$ cat src/rtl/decode_stage.sv
// Instruction decode stage: field split, register file, writeback port, busy scoreboard
// and a registered valid/ready output. Define DECODE_WB_BYPASS_EN to forward writeback data.
module decode_stage #(
    parameter int XLEN  = 32,
    parameter int NREGS = 32
) (
    input  logic            clk,
    input  logic            reset,
    input  logic            in_valid,
    output logic            in_ready,
    input  logic [31:0]     in_instr,
    output logic            out_valid,
    input  logic            out_ready,
    output logic [6:0]      out_opcode,
    output logic [4:0]      out_dst,
    output logic [XLEN-1:0] out_src1_val,
    output logic [XLEN-1:0] out_src2_val,
    output logic [9:0]      out_offsetlo,
    output logic [XLEN-1:0] out_imm,
    input  logic            wb_en,
    input  logic [4:0]      wb_dst,
    input  logic [XLEN-1:0] wb_data
);

    localparam int IW = (NREGS > 1) ? $clog2(NREGS) : 1;

    logic [XLEN-1:0]  regs [NREGS];
    logic [NREGS-1:0] busy;
    logic [NREGS-1:0] busy_set;
    logic [NREGS-1:0] busy_clr;

    logic [IW-1:0]    dst_idx;
    logic [IW-1:0]    src1_idx;
    logic [IW-1:0]    src2_idx;
    logic [IW-1:0]    wb_idx;
    logic             is_nop;
    logic             wb_hit;
    logic             src1_haz;
    logic             src2_haz;
    logic             hazard;
    logic             issue;
    logic [XLEN-1:0]  src1_val;
    logic [XLEN-1:0]  src2_val;
    logic [XLEN-1:0]  imm;

    assign dst_idx  = in_instr[20 +: IW];
    assign src1_idx = in_instr[15 +: IW];
    assign src2_idx = in_instr[10 +: IW];
    assign wb_idx   = wb_dst[IW-1:0];
    assign is_nop   = (in_instr[31:25] == 7'h00);
    assign wb_hit   = wb_en && (wb_idx != '0);
    assign imm      = {{(XLEN-10){in_instr[9]}}, in_instr[9:0]};

`ifdef DECODE_WB_BYPASS_EN
    // A source released by this cycle's writeback is not a hazard; its value is forwarded.
    assign src1_haz = busy[src1_idx] && !(wb_en && (wb_idx == src1_idx));
    assign src2_haz = busy[src2_idx] && !(wb_en && (wb_idx == src2_idx));

    always_comb begin
        src1_val = regs[src1_idx];
        src2_val = regs[src2_idx];
        if (wb_hit && (wb_idx == src1_idx)) src1_val = wb_data;
        if (wb_hit && (wb_idx == src2_idx)) src2_val = wb_data;
    end
`else
    assign src1_haz = busy[src1_idx];
    assign src2_haz = busy[src2_idx];

    always_comb begin
        src1_val = regs[src1_idx];
        src2_val = regs[src2_idx];
    end
`endif

    assign hazard   = !is_nop && (src1_haz || src2_haz || busy[dst_idx]);
    assign in_ready = !hazard && (!out_valid || out_ready);
    assign issue    = in_valid && in_ready;

    always_comb begin
        busy_set = '0;
        busy_clr = '0;
        if (wb_en) busy_clr[wb_idx] = 1'b1;
        if (issue && !is_nop && (dst_idx != '0)) busy_set[dst_idx] = 1'b1;
    end

    // Set is OR-ed after the clear so a same-cycle issue keeps its new busy bit.
    always_ff @(posedge clk or posedge reset) begin
        if (reset) busy <= '0;
        else       busy <= (busy & ~busy_clr) | busy_set;
    end

    // regs[0] is never written, so it reads as zero without a special case.
    always_ff @(posedge clk or posedge reset) begin
        if (reset) begin
            for (int i = 0; i < NREGS; i++) regs[i] <= '0;
        end else if (wb_hit) begin
            regs[wb_idx] <= wb_data;
        end
    end

    always_ff @(posedge clk or posedge reset) begin
        if (reset) begin
            out_valid    <= 1'b0;
            out_opcode   <= '0;
            out_dst      <= '0;
            out_src1_val <= '0;
            out_src2_val <= '0;
            out_offsetlo <= '0;
            out_imm      <= '0;
        end else if (issue) begin
            out_valid    <= 1'b1;
            out_opcode   <= in_instr[31:25];
            out_dst      <= in_instr[24:20];
            out_src1_val <= src1_val;
            out_src2_val <= src2_val;
            out_offsetlo <= in_instr[9:0];
            out_imm      <= imm;
        end else if (out_ready) begin
            out_valid    <= 1'b0;
        end
    end

endmodule

$ cat config.mk
export PLATFORM = ihp-sg13g2
export DESIGN_NAME = decode_stage
export DESIGN_NICKNAME = d
export VERILOG_FILES = /design/src/rtl/decode_stage.sv
export SDC_FILE = /design/constraint.sdc
export NUM_CORES = 2
export LEC_CHECK = 0
export BUFFER_PORTS_ARGS = -buffer_cell sg13g2_buf_2
export CAP_MARGIN = 15
export CORE_MARGIN = 25
export CORE_UTILIZATION = 45
export CTS_CLUSTER_DIAMETER = 80
export DETAILED_ROUTE_END_ITERATION = 16
export REMOVE_ABC_BUFFERS = 1
export SYNTH_ARGS = -nofsm -noshare
export SYNTH_HDL_FRONTEND = slang
export SYNTH_SLANG_ARGS = --single-unit
$ cat constraint.sdc
create_clock -name clk -period 27.6 [get_ports clk]
set_input_delay 1.38 -clock clk [delete_from_list [all_inputs] [get_ports clk]]
set_output_delay 1.38 -clock clk [all_outputs]
set_load 0.02 [all_outputs]
# Yosys cells after proc, flatten, opt, wreduce, memory -nomap -nowiden
# Cells that the tools add are included.
totals:
  mem_bits_rw: 0
  ff_bits: 1153
  latch_bits: 0
  mem_count: 0
  inputBits: 74
  romBits: 0
op_classes:
  mux: 23
  n_bitwise: 6
  addsub: 0
  n_div: 0
  shift: 0
  multipliers: 0
  eq_ne: 0
  order_cmp: 10
  reduce_logical: 19
ops:
  columns: ["op", "count"]
  rows:
  - ["$bwmux 1024", 1]
  - ["$bmux 32 s5", 2]
  - ["$mux 32", 7]
  - ["$demux 32 s5", 1]
  - ["$and 32x32->32", 1]
  - ["$not 32->32", 1]
  - ["$or 32x32->32", 1]
  - ["$lt 5x6->1 const B", 4]
  - ["$ge 6x6->1 const B", 3]
  - ["$not 5->6", 3]
  - ["$bmux 1 s5", 3]
  - ["$demux 1 s5", 2]
  - ["$ge 5x1->1 const B", 2]
  - ["$reduce_bool 5->1", 2]
  - ["$logic_and 1x1->1", 9]
  - ["$logic_not 7->1", 1]
  - ["$mux 1", 7]
  - ["$lt 6x1->1 const B", 1]
  - ["$logic_not 1->1", 3]
  - ["$logic_or 1x1->1", 3]
  - ["$reduce_bool 2->1", 1]

# Longest topological paths before layout
logic_depth:
  ltp_word: 12
  ltp_mapped: 13

# Worst setup path before layout
# No wires, ideal clock.
synth_path:
  kind: "input to output"
  from: "input in_instr[17]"
  to: "output in_ready"
  path_slack_ps: 23814
  required_time_ps: 26220
  stages: 8
  arrival_time_ps: 2406
  path_buffers: 2
  path_cell_list: "buf_4 -> buf_8 -> mux4_1 -> or2_1 -> a22oi_1 -> nand4_1 -> o21ai_1 -> nor2b_1"
synth_between:
  elab_chain_cells: 7
synth_rtl:
  columns: ["item", "line_no", "text"]
  rows:
  - ["from (decl)", "11", "input logic [31:0] in_instr,"]
  - ["$bmux 1 s5", "66", "assign src1_haz = busy[src1_idx];"]
  - ["$mux 1 (implied by the code)", "66", null]
  - ["$logic_or 1x1->1 (2 in a row)", "75", "assign hazard = !is_nop && (src1_haz || src2_haz || busy[dst_idx]);"]
  - ["$logic_and 1x1->1", "75", null]
  - ["$logic_not 1->1", "76", "assign in_ready = !hazard && (!out_valid || out_ready);"]
  - ["$logic_and 1x1->1", "76", null]
  - ["to (decl)", "10", "output logic in_ready,"]
# Every way passes these cells. The select of a mux whose other input is x is not followed.

# Final worst setup path
layout_path:
  from: "input in_instr[11]"
  to: "output in_ready"
layout_between:
  elab_chain_cells: 7
layout_rtl:
  columns: ["item", "line_no", "text"]
  rows:
  - ["$bmux 1 s5", "67", "assign src2_haz = busy[src2_idx];"]
  - ["$mux 1 (implied by the code)", "67", null]
  - ["$logic_or 1x1->1 (2 in a row)", "75", null]
  - ["$logic_and 1x1->1", "75", null]
  - ["$logic_not 1->1", "76", null]
  - ["$logic_and 1x1->1", "76", null]
# Every way passes these cells. The select of a mux whose other input is x is not followed.

==> Implementation_results.wiki <==
{| class="wikitable"
! Metric !! Value
|-
| Run status || finished, violations left
|-
| Violations in the final reports || max-fanout violations
|-
| Gate power share || 13.5%
|-
| Vias/cell || between 8 and 9
|-
| Final-layout setup total negative slack || 0 ns
|-
| Number of buffers inserted during clock tree synthesis || 190
|-
| Delay-heaviest family, CP || simple AND/OR/NAND/NOR gates
|-
| Crit path capture type || output port
|-
| # setup viols final || 0
|-
| All-layer global routing usage || 10.7%
|-
| Finished layout cell area || 119000 um^2
|-
| Power share of the clock group || 31.5%
|-
| Cell depth of the worst setup path || 9
|-
| Post-layout instance count excluding filler cells || 4539
|-
| Aggregate global routing overflow || 0
|-
| Vias post-DR || approximately 36000
|-
| Number of cells on the worst reg-to-reg path || 11
|-
| Antenna violations before repair || 3
|-
| Post-CTS clock slew at the launch and capture registers of the worst setup and hold paths || 0.02 ns
|-
| Storage element area || 54400 um^2
|-
| Fraction of power spent switching nets || 19.0%
|-
| Required @ worst endpoint || 26.22 ns
|-
| Number of clock sinks || 1111
|-
| Maximum buffer depth of the clock tree || 4
|-
| Area share of the largest cell type after synthesis || 50.7%
|-
| Worst-path fanout max || 8
|-
| Tightest slew margin relative to the limit || approximately two fifths
|-
| Count of buffers added by post-CTS timing repair for setup || 0
|-
| DRC errors left || 0
|-
| Max-cap violations || 0
|-
| Pwr Density || 42.9 nW/um^2
|-
| WP buf/inv || 3
|-
| Top_reg_cell synth || sg13g2_dfrbpq_1
|-
| Leading post-synthesis cells by instance count || sg13g2_mux2_1, sg13g2_dfrbpq_1, sg13g2_mux4_1
|-
| Total length of routed wires || 246 mm
|-
| Final max-slew violation count || 0
|-
| R2R Path End || out_src1_val[20]
|-
| Number of detailed-route iterations in the first pass || 4
|-
| Nature of the critical path startpoint || input pin
|-
| Final critical-path share of the clock period || 17.6%
|-
| Share of post-route cells with drive strength above 1 || 8.92%
|-
| Fmax || 206 MHz
|-
| Clk Tree Root Cell || sg13g2_buf_16
|-
| Max Clock Skew || 0.0293 ns
|-
| Capturing element of the worst setup path || in_ready
|-
| Setup slack, reg-to-reg || 24.88 ns
|-
| Area grow syn2layout || 10.7%
|-
| Detailed-route wire length per cell || 54.3 um
|-
| Setup Crit Path Kind || input pin to output port
|-
| Worst min-delay path category || flop to flop
|-
| Worst Path Arrival || 3.48 ns
|-
| Final Wtd Congestion || 0.481
|-
| Min Tclk post-route || 4.86 ns
|-
| Most frequent cell after synthesis || sg13g2_mux2_1
|-
| Die X || 538 um
|-
| Transition time at the pin with the least slew margin || 1.55 ns
|-
| Num ports || 194
|-
| Number of warning messages in the yosys log || 1
|-
| Largest net degree at the start of global routing || 17
|-
| Gate count of the mapped netlist || 3928
|-
| Clock tree from TritonCTS || built
|-
| TAP cells || 0
|-
| Max-fanout violation count || 1
|-
| Critical Path Slowest Stage Cell || sg13g2_nor2b_1
|-
| Worst hold start || out_opcode[0]
|-
| Post-synth top area cell || sg13g2_dfrbpq_1
|-
| Final antenna diode count || 0
|-
| Vertical die dimension || approximately 540 um
|-
| Ordered cell list for the critical path || buf_2, buf_1, nor2b_1, a221oi_1, a22oi_1, nand3_1, o21ai_1, nor2b_1, buf_2
|-
| Via count of the first global-routing pass || between 30000 and 40000
|-
| Sum of net half-perimeters after detailed placement || 180 mm
|-
| Antenna Violating Nets Remaining || 0
|-
| Largest incremental delay on the critical path || between 0.6 and 0.7 ns
|-
| Fillers || 11900
|-
| Crit path from || in_instr[11]
|-
| Core area || 236000 um^2
|-
| Leak || 8300 nW
|-
| Final-report hold violation count || 0
|-
| Sequential share of power || between 50% and 60%
|-
| H-tree depth || 5
|-
| Netlist area before placement || 107000 um^2
|-
| Floorplan die area || between 200000 and 300000 um^2
|-
| Reg2Reg Launch Point || busy[30]
|-
| Number of storage elements in the synthesis netlist || 1111
|-
| Insertion delay to the later sink of the worst-skew pair || 0.44 ns
|-
| Final Net Count || between 4000 and 5000
|-
| Inst Count DP || 4327
|-
| Number of rows created at floorplan || between 100 and 150
|-
| Area occupied by multi-input gates || 47800 um^2
|-
| RSZ-0062 raised after global routing || no
|-
| Iteration-0 DRC Markers || approximately 2100
|-
| PostCTS Resize Cnt || 0
|-
| IO Port Bufs || just under 200
|-
| Power dissipated by switching net loads || 968 uW
|-
| Dpl cell area || between 100000 and 150000 um^2
|-
| Largest cells by area after synthesis || sg13g2_dfrbpq_1, sg13g2_mux2_1, sg13g2_mux4_1, sg13g2_buf_1, sg13g2_buf_2
|-
| Maximum VDD drop || between 0.8 and 0.9 mV
|-
| Count of unique library cells instantiated by Yosys || 32
|-
| Initial cell density of the core || 45.5%
|-
| Number of hold-repair buffers added at the cts stage || 0
|-
| Wire length of the first global-routing pass || 351 mm
|-
| Total internal power || 4.12 mW
|-
| Post-synthesis average cell area || around 27 um^2
|-
| Part of the Yosys area used for sequential elements || 50.7%
|}
## logic make-up after synthesis
kind of cell / after synthesis / share of synthesized area, %
buffers and inverters: 562 / 4.74
and+or+nand+nor: 279 / 2.27
AOI/OAI and AO/OA: 204 / 1.99
muxes: 1772 / 40.3
DFF: 1111 / 50.7
## cell type report
cell class | instances | area share, %
Clock inverter | 8 | 0.0458
Timing Repair Buffer | 920 | 5.92
Inverter | 41 | 0.188
Sequential cell | 1111 | 45.8
Multi-Input combinational cell | 2255 | 40.3
Clock buffer | 204 | 7.77
## state kept, by name (all words and copies together) (netlist names)
name and flops:
out_imm 10, out_dst 5, out_valid 1, regs 992
out_src1_val 32, busy 32, out_opcode 7, out_src2_val 32
## worst reg2reg max path: stages, from the launching register on
cell	delay [ns]
sg13g2_dfrbpq_1	0.23
sg13g2_nand2b_1	0.10
sg13g2_o21ai_1	0.05
sg13g2_a221oi_1	0.17
sg13g2_a22oi_1	0.13
sg13g2_and4_1	0.20
sg13g2_a22oi_1	0.27
sg13g2_buf_1	0.26
sg13g2_buf_1	0.27
sg13g2_buf_1	0.40
sg13g2_buf_1	0.30
sg13g2_mux2_1	0.21
## cell usage in the layout, fill, tap and decap left out, types with 27 or more instances in the layout
cell / count
sg13g2_buf_2: 194
sg13g2_nand2b_1: 27
sg13g2_o21ai_1: 86
sg13g2_nand2_1: 95
sg13g2_mux4_1: 557
sg13g2_inv_1: 47
sg13g2_a221oi_1: 34
sg13g2_buf_1: 726
sg13g2_mux2_1: 1215
sg13g2_nor3_1: 41
sg13g2_a21oi_1: 38
sg13g2_dfrbpq_1: 1111
sg13g2_a22oi_1: 37
sg13g2_nor2b_1: 44
sg13g2_buf_16: 203
## through the flow
stage	hold WS (ns)	power (mW)	setup WS [ns]	utilization, %
6_report	0.306	5.10	22.74	50.3
4_1_cts	0.304	5.09	22.69	50.3
3_3_place_gp	0.299	3.49	22.64	46.4
3_5_place_dp	0.297	3.50	22.64	46.4
2_1_floorplan	0.264	3.41	7.42	-
5_1_grt	0.319	5.23	22.54	50.3
## per-layer routing
layer	vias to the layer above	global-route usage (%)	wire, um
Metal5	-	0	91
Metal3	628	18.7	118000
Metal2	18100	24.4	122000
Metal4	8	0.298	5670
Metal1	17600	-	-
## power by group through the flow
| stage | logic [mW] | clock network [mW] | registers, mW |
|---|---|---|---|
| finish | 0.690 | 1.61 | 2.80 |
| global route | 0.740 | 1.66 | 2.83 |
| CTS | 0.694 | 1.60 | 2.80 |
| detailed placement | 0.691 | 0 | 2.81 |
| global placement | 0.685 | 0 | 2.81 |
| floorplan | 0.446 | 0 | 2.96 |
## worst min-delay path by stage
stage | endpoint | slack, ns | cells after the start
4_1_cts | busy[0] | 0.30 | 2
5_1_grt | out_opcode[0] | 0.32 | 1
2_1_floorplan | busy[0] | 0.26 | 2
6_report | out_opcode[0] | 0.31 | 1
3_5_place_dp | busy[0] | 0.30 | 2
3_3_place_gp | busy[0] | 0.30 | 2
No activity file was read; power rests on OpenSTA's default activity.
